==> src/rtl/alu_ctrl_mc_if.sv <==
// Decode/stall handshake between the main-control stage and the ALU control
// block. The slave side is the ALU control; the master side is the pipeline.
interface alu_ctrl_mc_if #(
   parameter int OP_W        = 3,
   parameter int CTRL_W      = 4,
   parameter int STALL_CNT_W = 16
);
   logic                   valid_i;
   logic                   kill_i;
   logic [5:0]             funct_i;
   logic [OP_W-1:0]        ALUOp_i;
   logic [CTRL_W-1:0]      ALUCtrl_o;
   logic                   shamt_select_o;
   logic                   jump_select_o;
   logic                   busy_o;
   logic                   done_o;
   logic                   illegal_o;
   logic [STALL_CNT_W-1:0] stall_cnt_o;

   modport slave (
      input  valid_i, kill_i, funct_i, ALUOp_i,
      output ALUCtrl_o, shamt_select_o, jump_select_o,
             busy_o, done_o, illegal_o, stall_cnt_o
   );

   modport master (
      output valid_i, kill_i, funct_i, ALUOp_i,
      input  ALUCtrl_o, shamt_select_o, jump_select_o,
             busy_o, done_o, illegal_o, stall_cnt_o
   );
endinterface

==> src/rtl/alu_ctrl_mc.sv <==
// ALU control decoder with multi-cycle mul/div sequencing. Single-cycle ops
// decode combinationally; mul/div latch their funct and hold the pipeline for
// N-1 cycles, signalling done in the final cycle. A saturating counter tracks
// the number of stalled cycles.
module alu_ctrl_mc #(
   parameter int OP_W        = 3,
   parameter int CTRL_W      = 4,
   parameter int MUL_CYCLES  = 4,
   parameter int DIV_CYCLES  = 8,
   parameter int STALL_CNT_W = 16
) (
   input  logic clk_i,
   input  logic rst_i,
   alu_ctrl_mc_if.slave bus
);

   localparam logic [5:0] F_SLL  = 6'd3;
   localparam logic [5:0] F_SRAV = 6'd7;
   localparam logic [5:0] F_JR   = 6'd8;
   localparam logic [5:0] F_MUL  = 6'd24;
   localparam logic [5:0] F_DIV  = 6'd26;
   localparam logic [5:0] F_ADD  = 6'd32;
   localparam logic [5:0] F_SUB  = 6'd34;
   localparam logic [5:0] F_AND  = 6'd36;
   localparam logic [5:0] F_OR   = 6'd37;
   localparam logic [5:0] F_SLT  = 6'd42;

   // The counter is loaded with N-2: the accept cycle and the done cycle are
   // both part of the op, leaving N-2 intermediate EXEC cycles.
   localparam logic [7:0] MUL_LOAD = 8'(MUL_CYCLES - 2);
   localparam logic [7:0] DIV_LOAD = 8'(DIV_CYCLES - 2);

   typedef enum logic {S_IDLE, S_EXEC} state_t;

   typedef struct packed {
      logic [3:0] ctrl;
      logic       shamt;
      logic       jump;
      logic       illegal;
   } dec_t;

   state_t                 state_q;
   logic [7:0]             cnt_q;
   logic [5:0]             funct_q;
   logic [STALL_CNT_W-1:0] stall_cnt_q;
   logic [STALL_CNT_W-1:0] stall_cnt_d;

   logic accept;
   logic exec_active;
   logic busy;
   dec_t dec_in;
   dec_t dec_lat;
   dec_t dec;

   // Maps (ALUOp, funct) to the 4-bit ALU select and the operand/jump muxes.
   function automatic dec_t decode(input logic [OP_W-1:0] op, input logic [5:0] f);
      dec_t d;
      d.ctrl    = 4'b1111;
      d.shamt   = 1'b0;
      d.jump    = 1'b1;
      d.illegal = 1'b0;
      if (op == '0) begin
         case (f)
            F_SLL:   begin d.ctrl = 4'b1000; d.shamt = 1'b1; end
            F_SRAV:  d.ctrl = 4'b1001;
            F_JR:    begin d.ctrl = 4'b0010; d.jump = 1'b0; end
            F_MUL:   d.ctrl = 4'b0101;
            F_DIV:   d.ctrl = 4'b1101;
            F_ADD:   d.ctrl = 4'b0010;
            F_SUB:   d.ctrl = 4'b0110;
            F_AND:   d.ctrl = 4'b0000;
            F_OR:    d.ctrl = 4'b0001;
            F_SLT:   d.ctrl = 4'b0100;
            default: d.illegal = 1'b1;
         endcase
      end else begin
         case (op)
            OP_W'(1): d.ctrl = 4'b0111;
            OP_W'(2): d.ctrl = 4'b1010;
            OP_W'(3): d.ctrl = 4'b0010;
            OP_W'(4): d.ctrl = 4'b0011;
            OP_W'(5): d.ctrl = 4'b0001;
            OP_W'(6): d.ctrl = 4'b1011;
            OP_W'(7): d.ctrl = 4'b1100;
            default:  d.ctrl = 4'b1111;
         endcase
      end
      return d;
   endfunction

   // Increment that sticks at all-ones instead of wrapping.
   function automatic logic [STALL_CNT_W-1:0] sat_inc(input logic [STALL_CNT_W-1:0] v);
      if (&v) return v;
      else    return v + 1'b1;
   endfunction

   // Accept, stall and decode-source selection.
   always_comb begin
      accept      = (state_q == S_IDLE) && bus.valid_i && !bus.kill_i &&
                    (bus.ALUOp_i == '0) &&
                    ((bus.funct_i == F_MUL) || (bus.funct_i == F_DIV));
      exec_active = (state_q == S_EXEC) && !rst_i;
      busy        = !rst_i && (accept ||
                    ((state_q == S_EXEC) && (cnt_q != 8'd0) && !bus.kill_i));
      dec_in      = decode(bus.ALUOp_i, bus.funct_i);
      dec_lat     = decode('0, funct_q);
      dec         = exec_active ? dec_lat : dec_in;
   end

   // Next value of the saturating stall counter.
   always_comb begin
      stall_cnt_d = stall_cnt_q;
      if (busy) stall_cnt_d = sat_inc(stall_cnt_q);
   end

   // Stall counter register; cleared by reset.
   always_ff @(posedge clk_i) begin
      if (rst_i) stall_cnt_q <= '0;
      else       stall_cnt_q <= stall_cnt_d;
   end

   // IDLE/EXEC sequencer with the cycle down-counter and latched funct.
   always_ff @(posedge clk_i) begin
      if (rst_i) begin
         state_q <= S_IDLE;
         cnt_q   <= 8'd0;
         funct_q <= 6'd0;
      end else begin
         case (state_q)
            S_IDLE: begin
               if (accept) begin
                  funct_q <= bus.funct_i;
                  cnt_q   <= (bus.funct_i == F_MUL) ? MUL_LOAD : DIV_LOAD;
                  state_q <= S_EXEC;
               end
            end
            S_EXEC: begin
               if (bus.kill_i) begin
                  cnt_q   <= 8'd0;
                  state_q <= S_IDLE;
               end else if (cnt_q != 8'd0) begin
                  cnt_q <= cnt_q - 8'd1;
               end else begin
                  state_q <= S_IDLE;
               end
            end
            default: state_q <= S_IDLE;
         endcase
      end
   end

   assign bus.ALUCtrl_o      = CTRL_W'(dec.ctrl);
   assign bus.shamt_select_o = dec.shamt;
   assign bus.jump_select_o  = dec.jump;
   assign bus.busy_o         = busy;
   assign bus.done_o         = exec_active && (cnt_q == 8'd0) && !bus.kill_i;
   assign bus.illegal_o      = !rst_i && (state_q == S_IDLE) && bus.valid_i &&
                               dec_in.illegal;
   assign bus.stall_cnt_o    = stall_cnt_q;

endmodule

==> src/flat_wrapper.sv <==
// flat-port wrapper written by rule: the top's interface ports become plain ports
module alu_ctrl_mc_flat 
#(
   parameter int OP_W        = 3,
   parameter int CTRL_W      = 4,
   parameter int MUL_CYCLES  = 4,
   parameter int DIV_CYCLES  = 8,
   parameter int STALL_CNT_W = 16
)
  (clk_i, rst_i, bus_valid_i, bus_kill_i, bus_funct_i, bus_ALUOp_i, bus_ALUCtrl_o, bus_shamt_select_o, bus_jump_select_o, bus_busy_o, bus_done_o, bus_illegal_o, bus_stall_cnt_o);
  alu_ctrl_mc_if #(.OP_W(OP_W), .CTRL_W(CTRL_W), .STALL_CNT_W(STALL_CNT_W)) bus_i ();
  input  logic clk_i;
  input  logic rst_i;
  input wire logic [$bits(bus_i.valid_i)-1:0] bus_valid_i;
  input wire logic [$bits(bus_i.kill_i)-1:0] bus_kill_i;
  input wire logic [$bits(bus_i.funct_i)-1:0] bus_funct_i;
  input wire logic [$bits(bus_i.ALUOp_i)-1:0] bus_ALUOp_i;
  output wire logic [$bits(bus_i.ALUCtrl_o)-1:0] bus_ALUCtrl_o;
  output wire logic [$bits(bus_i.shamt_select_o)-1:0] bus_shamt_select_o;
  output wire logic [$bits(bus_i.jump_select_o)-1:0] bus_jump_select_o;
  output wire logic [$bits(bus_i.busy_o)-1:0] bus_busy_o;
  output wire logic [$bits(bus_i.done_o)-1:0] bus_done_o;
  output wire logic [$bits(bus_i.illegal_o)-1:0] bus_illegal_o;
  output wire logic [$bits(bus_i.stall_cnt_o)-1:0] bus_stall_cnt_o;
  assign bus_i.valid_i = bus_valid_i;
  assign bus_i.kill_i = bus_kill_i;
  assign bus_i.funct_i = bus_funct_i;
  assign bus_i.ALUOp_i = bus_ALUOp_i;
  assign bus_ALUCtrl_o = bus_i.ALUCtrl_o;
  assign bus_shamt_select_o = bus_i.shamt_select_o;
  assign bus_jump_select_o = bus_i.jump_select_o;
  assign bus_busy_o = bus_i.busy_o;
  assign bus_done_o = bus_i.done_o;
  assign bus_illegal_o = bus_i.illegal_o;
  assign bus_stall_cnt_o = bus_i.stall_cnt_o;
  alu_ctrl_mc #(.OP_W(OP_W), .CTRL_W(CTRL_W), .MUL_CYCLES(MUL_CYCLES), .DIV_CYCLES(DIV_CYCLES), .STALL_CNT_W(STALL_CNT_W)) u_core (.clk_i(clk_i), .rst_i(rst_i), .bus(bus_i));
endmodule
==> config.mk <==
export PLATFORM = ihp-sg13g2
export DESIGN_NAME = alu_ctrl_mc_flat
export DESIGN_NICKNAME = d
export VERILOG_FILES = /design/src/rtl/alu_ctrl_mc_if.sv /design/src/rtl/alu_ctrl_mc.sv /design/src/flat_wrapper.sv
export SDC_FILE = /design/constraint.sdc
export NUM_CORES = 1
export LEC_CHECK = 0
export ABC_AREA = 1
export BUFFER_PORTS_ARGS = -buffer_cell sg13g2_buf_1
export CORE_UTILIZATION = 57
export CTS_CLUSTER_DIAMETER = 200
export CTS_CLUSTER_SIZE = 4
export DETAILED_ROUTE_END_ITERATION = 12
export GPL_TIMING_DRIVEN = 1
export PLACE_DENSITY = 0.85
export SLEW_MARGIN = 25
export SYNTH_ARGS = -nofsm -noshare
export SYNTH_HDL_FRONTEND = slang
export SYNTH_SLANG_ARGS = --single-unit
==> constraint.sdc <==
create_clock -name clk_i -period 2.25 [get_ports clk_i]
set_clock_uncertainty 0.05 [all_clocks]
set_input_delay 0.5625 -clock clk_i [delete_from_list [all_inputs] [get_ports clk_i]]
set_output_delay 0.5625 -clock clk_i [all_outputs]
set_load 0.1 [all_outputs]
==> qor.txt, run 1 <==
vias in the first global route - 1935
Max VDD drop - 0.00212 V
RD Place Congestion - 0.479
clock root buffer - buf_4
Tcrit/Tclk final - 0.997
status - completed
Routed WL per cell - 18.8 um
placed wire-length estimate - 5390 um
pins over their fanout limit - 0
Die X - 115 um
DR vias - 2004
number of max-cap violations - 0
CTS tree - built
worst skew pair latency - 0.22 ns
Crit Path Max Fanout - 4
mean post-synth cell area - 13.3 um^2
final hold vios - 0
Placeable Area - 5990 um^2
CP Launch Type - primary input
Slew Viols, Final - 0
Nets - 375
critical path endpoint category - primary output
Worst EP arrival - 1.63 ns
routed vias/inst - 5.55
mapped cell area - 3610 um^2
First DRT Iteration DRCs - 119
Static Leak - 0.110 uW
register area share after synthesis - 0.421
port bufs - 37
Layout area overhead - 25.9%
max incr delay on CP - 0.17 ns
total grt overflow - 0
Tapcell Cnt - 0
WS Path Type - in2out
first-pass GRT wire length - 10900 um
initial antenna violation count - 0
GRT Total Usage - 0.0753
synthesized netlist cell count - 272
critical path cell sequence - buf_16, inv_8, nor3_2, inv_2, nor4_2, a21oi_2, nand3b_1, nand2b_2, a21oi_2, o21ai_1, o21ai_1, buf_8
post-route minimum period - 2.24 ns
Routed WL - 6800 um
router iterations before antenna repair - 4
relative slew slack - 0.829
FF+latch count, synth - 31
routed length on Metal2 - 3810 um
worst-margin pin slew - 0.428 ns
f_max - 0.446 GHz
share of cells above drive strength 1 - 0.144
Max Buffers Root-to-Sink - 2
ys flop type - dfrbpq_1
Die ar. - 13100 um^2
Ys Warns - 1
n_diodes - 0
largest net degree at the start of global routing - 9
Site Rows - 20
Unique masters post-synth - 28
Initial Utilization - 0.602
hold crit path type - reg2reg
Metal4 WL - 288 um
height of the die - 115 um
CTS Sinks - 31
post-route DRC violation count - 0
clk slew on worst S/H paths - 0.04 ns
Metal3 routed WL - 2680 um
power per cell area - 243 nW/um^2
WP data required - 1.64 ns
I/O pins - 38
H-tree depth - 3
cts bufs inserted - 9
CP max-delay cell - nor4_2
setup_tns - 0 ns
Final setup viols - 0
antenna-violating nets left - 0
Layout Utilization - 0.758
RSZ-0062 raised after global routing - yes
[metrics by stage]
step / setup WS [ns] / instance area (um^2) / cells / hold WS [ns] / total power, uW
final: 0.00637 / 4540 / 361 / 0.227 / 1100
after global routing: -0.0768 / 4540 / 361 / 0.251 / 1140
after CTS: 0.0118 / 4410 / 356 / 0.232 / 1110
after detailed placement: -0.0282 / 4260 / 345 / 0.221 / 834
after global placement: 0.0420 / 4260 / 345 / 0.217 / 833
after floorplan: -0.255 / 3870 / 302 / 0.205 / 803
[Yosys cell counts, types with 4 or more instances]
| cell | count | area (um^2) |
|---|---|---|
| a21oi_1 | 31 | 281 |
| a22oi_1 | 5 | 54.2 |
| dfrbpq_1 | 31 | 1520 |
| inv_1 | 41 | 223 |
| inv_2 | 4 | 29.0 |
| nand2_1 | 38 | 276 |
| nand2_2 | 4 | 43.5 |
| nand2b_1 | 5 | 45.4 |
| nand3_1 | 19 | 172 |
| nor2_1 | 28 | 203 |
| nor2_2 | 4 | 43.5 |
| nor2b_1 | 6 | 54.4 |
| nor3_1 | 16 | 145 |
| nor3_2 | 6 | 98.0 |
| nor4_1 | 5 | 54.4 |
| o21ai_1 | 8 | 72.6 |
[where the power goes]
group	switching [uW]	internal, uW
Combinational	58.8	32.0
Sequential	0.161	745
Clock	121	147
[worst max-delay path, delay by kind of cell]
| kind | cells | cell delay, ns |
|---|---|---|
| compound gates | 4 | 0.33 |
| buf+inv | 4 | 0.25 |
| simple gates | 4 | 0.49 |
[cells in the final DEF (no fill, tap or decap)]
master,count
inv_2,6
tiehi,31
nand3_1,19
inv_8,1
buf_2,1
buf_1,43
and3_1,1
nor2b_1,6
a22oi_1,5
nand2b_1,4
a221oi_1,1
nor3_2,8
buf_16,1
xor2_1,1
nand3b_1,3
a21o_1,3
nand2_2,4
buf_4,9
nor2_2,6
nor4_2,3
xnor2_1,3
dfrbpq_1,31
a21oi_2,3
nor3_1,14
buf_8,9
a21oi_1,28
o21ai_1,8
nand2b_2,1
nand4_1,3
nor2_1,26
nand2_1,38
nor4_1,2
inv_1,39
[repair_timing]
action,in CTS,in global routing
setup buffers,1,5
hold buffers,0,0
resized for setup,1,13
pin swaps,0,5
setup endpoints to repair,2,4
[cell families (layout without fill, tap and decap cells)]
family,count (synthesis),count (layout),synth area share
AO/OA/AOI/OAI,48,48,0.128
XOR/XNOR,4,4,0.0161
buffers and inverters,50,109,0.0951
flip-flops,31,31,0.421
other,1,31,0.00201
AND/OR/NAND/NOR,138,138,0.338
[flip-flops by register name, indices dropped and copies added, names as in the netlist]
name	count
u_core.cnt_q	8
u_core.state_q	1
u_core.bus.stall_cnt_o	16
u_core.funct_q	6
[final cells by class]
cell class | count | area [um^2]
sequential | 31 | 1520
fill | 305 | 1450
tie | 31 | 225
inverter | 45 | 269
clock buffer | 9 | 131
timing repair buffer | 54 | 579
multi-input combinational | 190 | 1810
clock inverter | 1 | 5.44
[path summary, 6_finish.rpt]
kind                              from                   endpoint  slack [ns]  depth (start not counted)
max                     bus_funct_i[3]           bus_ALUCtrl_o[3]       0.006                         12
min                    u_core.cnt_q[7]            u_core.cnt_q[7]        0.23                          2
max reg2reg  u_core.bus.stall_cnt_o[1]  u_core.bus.stall_cnt_o[1]        0.35                         11
min reg2reg            u_core.cnt_q[7]            u_core.cnt_q[7]        0.23                          2
[routing by layer]
metal,GRT usage,vias to the layer above,share of wire
Metal4,0.00184,2,0.042
Metal5,0,-,0.0034
Metal1,-,1064,-
Metal2,0.203,885,0.56
Metal3,0.108,53,0.39
Note: power is estimated with default switching activity, not from simulation.
==> inputs of run 2 (changes only) <==
--- a/config.mk
+++ b/config.mk
@@ -8,6 +8,7 @@
 export ABC_AREA = 1
 export BUFFER_PORTS_ARGS = -buffer_cell sg13g2_buf_1
 export CORE_UTILIZATION = 57
+export CTS_BUF_LIST = sg13g2_buf_16
 export CTS_CLUSTER_DIAMETER = 200
 export CTS_CLUSTER_SIZE = 4
 export DETAILED_ROUTE_END_ITERATION = 12
==> qor.txt, run 2 (synthesis gave the netlist of run 1 again) <==
status - finished, violations left
failing checks - negative setup slack
hold_sp - u_core.cnt_q[7]
Die ar. - 13100 um^2
worst-margin pin slew - 0.428 ns
first-pass GRT wire length - 11600 um
antenna-violating nets left - 0
CTS Sinks - 31
worst hold slack - 0.223 ns
Max VDD drop - 0.0206 V
RD Place Congestion - 0.479
largest net degree at the start of global routing - 9
initial antenna violation count - 0
n_diodes - 0
pins over their fanout limit - 0
Routed WL - 7490 um
total grt overflow - 0
Final WS setup - -0.0424 ns
Placed Instance Area - 4260 um^2
Die X - 115 um
placed cells - 345
critical path endpoint category - primary output
I/O pins - 38
max reg flops - 16
cts bufs inserted - 9
Final setup viols - 2
clock root buffer - buf_16
Max Buffers Root-to-Sink - 2
clk slew on worst S/H paths - 0.02 ns
Initial Utilization - 0.602
Tot Pwr - 1610 uW
RSZ-0062 raised after global routing - yes
WS Path Type - in2out
WP data required - 1.64 ns
height of the die - 115 um
Nets - 376
router iterations before antenna repair - 4
Setup Slack @ Placement - -0.0282 ns
First DRT Iteration DRCs - 142
H-tree depth - 3
relative slew slack - 0.829
number of max-cap violations - 0
port bufs - 37
Placeable Area - 5990 um^2
final hold vios - 0
vias in the first global route - 1961
hold crit path type - reg2reg
post-route DRC violation count - 0
routed vias/inst - 5.78
share of cells above drive strength 1 - 0.146
Slew Viols, Final - 0
fin area - 4830 um^2
post-route minimum period - 2.29 ns
placed wire-length estimate - 5390 um
Post-CTS Hold Buffers - 0
DR vias - 2091
f_max - 0.436 GHz
Layout area overhead - 33.9%
CP Launch Type - primary input
Site Rows - 20
Tapcell Cnt - 0
Non-Filler Instances - 362
RR Startpoint - u_core.bus.stall_cnt_o[1]
commonest cells after routing, fill and taps aside - buf_1 (44), inv_1 (38), nand2_1 (38)
Worst EP arrival - 1.68 ns
Tcrit/Tclk final - 1.02
CTS tree - built
commonest non-fill, non-tap cell in the layout - buf_1
Static Leak - 0.102 uW
worst skew pair latency - 0.16 ns
Crit Path Max Fanout - 4
power per cell area - 334 nW/um^2
Critical Path Start - bus_funct_i[2]
Routed WL per cell - 20.7 um
GRT Total Usage - 0.0809
## run 2: cell types whose count changed in the layout (fill, tap and decap cells not counted), sizes merged
cell / delta
buf: +1
## run 2: repair_timing
action / in CTS / in global routing
endpoints found under the setup margin: 2 / 4
resized for setup: 1 / 14
setup buffers: 1 / 6
pin swaps: 0 / 8
gates cloned: 0 / 0
## run 2: per-stage QoR
stage          TNS (ns)  utilization
2_1_floorplan    -0.383            -
3_3_place_gp          0        0.712
3_5_place_dp    -0.0282        0.712
4_1_cts               0        0.782
5_1_grt          -0.360        0.806
6_report        -0.0436        0.806
## run 2: routing by layer
metal	GRT usage	vias up	wire, um
Metal3	0.110	83	2830
Metal1	-	1070	-
Metal2	0.226	938	4200
Metal4	0.00184	0	468
Metal5	0	-	0
## run 2: report_power, final
group	internal [uW]	switching (uW)
clock network	580	191
registers	748	0.163
logic	32.3	61.4
## run 2: path summary, 6_finish.rpt
path	to	slack [ns]	cells past startpoint
worst max-delay path	bus_ALUCtrl_o[3]	-0.04	11
worst min-delay path	u_core.cnt_q[7]	0.22	2
worst max register to register	u_core.bus.stall_cnt_o[2]	0.36	11
worst min register to register	u_core.cnt_q[7]	0.22	2
## run 2: layout make-up
cell class	count	area, um^2
repair buffers	55	586
tie cells	31	225
multi-input cells	190	1810
inverters	45	270
clock inverters	1	5.44
fillers	277	1160
clock buffers	9	408
flip-flops and latches	31	1520
## run 2: worst max-delay path, stage by stage
cell	delay [ns]
buf_1	0.09
nor3_2	0.13
inv_2	0.05
nor4_2	0.17
a21oi_2	0.06
nand3b_1	0.08
nand2b_2	0.14
a21oi_2	0.07
o21ai_1	0.10
o21ai_1	0.11
buf_8	0.13
==> inputs of run 3 (changes only) <==
--- a/config.mk
+++ b/config.mk
@@ -13,6 +13,7 @@
 export CTS_CLUSTER_SIZE = 4
 export DETAILED_ROUTE_END_ITERATION = 12
 export GPL_TIMING_DRIVEN = 1
+export MAX_ROUTING_LAYER = Metal4
 export PLACE_DENSITY = 0.85
 export SLEW_MARGIN = 25
 export SYNTH_ARGS = -nofsm -noshare
==> qor.txt, run 3 (synthesis gave the netlist of run 1 again) <==
relative slew slack - 0.830
cts bufs inserted - 9
total grt overflow - 0
height of the die - 115 um
post-route DRC violation count - 0
n_diodes - 0
status - finished, violations left
routed vias/inst - 5.82
DR vias - 2106
number of fill cells - 277
port bufs - 37
CTS tree - built
First DRT Iteration DRCs - 158
f_max - 0.435 GHz
power per cell area - 334 nW/um^2
RSZ-0062 raised after global routing - yes
Final WS setup - -0.0491 ns
Layout Utilization - 0.806
Initial Utilization - 0.602
Crit Path Max Fanout - 4
max reg flops - 16
Tapcell Cnt - 0
Max Buffers Root-to-Sink - 2
GRT Total Usage - 0.112
Slew Viols, Final - 0
Non-Filler Instances - 362
Routed WL per cell - 20.8 um
antenna-violating nets left - 0
Site Rows - 20
commonest cells after routing, fill and taps aside - buf_1 (44), inv_1 (38), nand2_1 (38)
Layout area overhead - 33.9%
placed wire-length estimate - 5390 um
Static Leak - 0.102 uW
worst skew pair latency - 0.16 ns
I/O pins - 38
Nets - 376
H-tree depth - 3
post-route minimum period - 2.30 ns
share of cells above drive strength 1 - 0.146
hold crit path type - reg2reg
Routed WL - 7530 um
Die ar. - 13100 um^2
largest net degree at the start of global routing - 9
Multi-input gate area - 1810 um^2
number of max-cap violations - 0
pins over their fanout limit - 0
CTS Sinks - 31
worst hold slack - 0.223 ns
critical path endpoint category - primary output
RD Place Congestion - 0.590
first-pass GRT wire length - 11600 um
Tcrit/Tclk final - 1.02
Critical Path Start - bus_funct_i[2]
Worst EP arrival - 1.69 ns
Die X - 115 um
Post-CTS Hold Buffers - 0
clock root buffer - buf_16
clk slew on worst S/H paths - 0.02 ns
FF/Latch Area - 1520 um^2
vias in the first global route - 1989
worst-margin pin slew - 0.427 ns
placed cells - 345
initial antenna violation count - 0
WP data required - 1.64 ns
Final setup viols - 3
Placeable Area - 5990 um^2
final hold vios - 0
commonest non-fill, non-tap cell in the layout - buf_1
hold_sp - u_core.cnt_q[7]
Max VDD drop - 0.0207 V
failing checks - negative setup slack
CP Launch Type - primary input
WS Path Type - in2out
router iterations before antenna repair - 4
RR Startpoint - u_core.bus.stall_cnt_o[1]
run 3: timing repair:
action,CTS,global route
endpoints found under the setup margin,2,4
gates resized for setup,1,14
pin swaps,0,8
setup buffers,1,6
run 3: cell type report:
type,count,area share
multi-input combinational,190,0.376
clock buffer,9,0.0846
sequential,31,0.315
tie,31,0.0466
inverter,45,0.0560
timing repair buffer,55,0.121
clock inverter,1,0.00113
run 3: metal layers:
layer   vias to the layer above  track usage  wire length [um]
Metal5                        -            -                 0
Metal4                        0      0.00184               484
Metal3                       94        0.110              2860
Metal2                      943        0.225              4190
Metal1                     1069            -                 -
run 3: stage by stage:
stage	cell area [um^2]	power, uW	setup WS (ns)	setup TNS [ns]
after floorplan	3870	803	-0.255	-0.383
after detailed placement	4260	834	-0.0282	-0.0282
after global placement	4260	833	0.0420	0
after CTS	4680	1610	0.0118	0
after global routing	4830	1650	-0.127	-0.360
final	4830	1610	-0.0491	-0.0566
run 3: critical path: stages:
cell      delay [ns]
buf_1           0.09
nor3_2          0.13
inv_2           0.05
nor4_2          0.18
a21oi_2         0.06
nand3b_1        0.08
nand2b_2        0.14
a21oi_2         0.06
o21ai_1         0.10
o21ai_1         0.11
buf_8           0.13
run 3: worst paths after layout:
check / to / slack, ns / cells past startpoint
worst max register to register: u_core.bus.stall_cnt_o[2] / 0.36 / 11
worst min-delay path: u_core.cnt_q[7] / 0.22 / 2
worst max-delay path: bus_ALUCtrl_o[3] / -0.05 / 11
worst min register to register: u_core.cnt_q[7] / 0.22 / 2
run 3: power breakdown:
group	total, uW	switching, uW	internal [uW]
clock	770	190	580
combinational	93.6	61.3	32.3
sequential	748	0.165	748
total	1610	251	1360
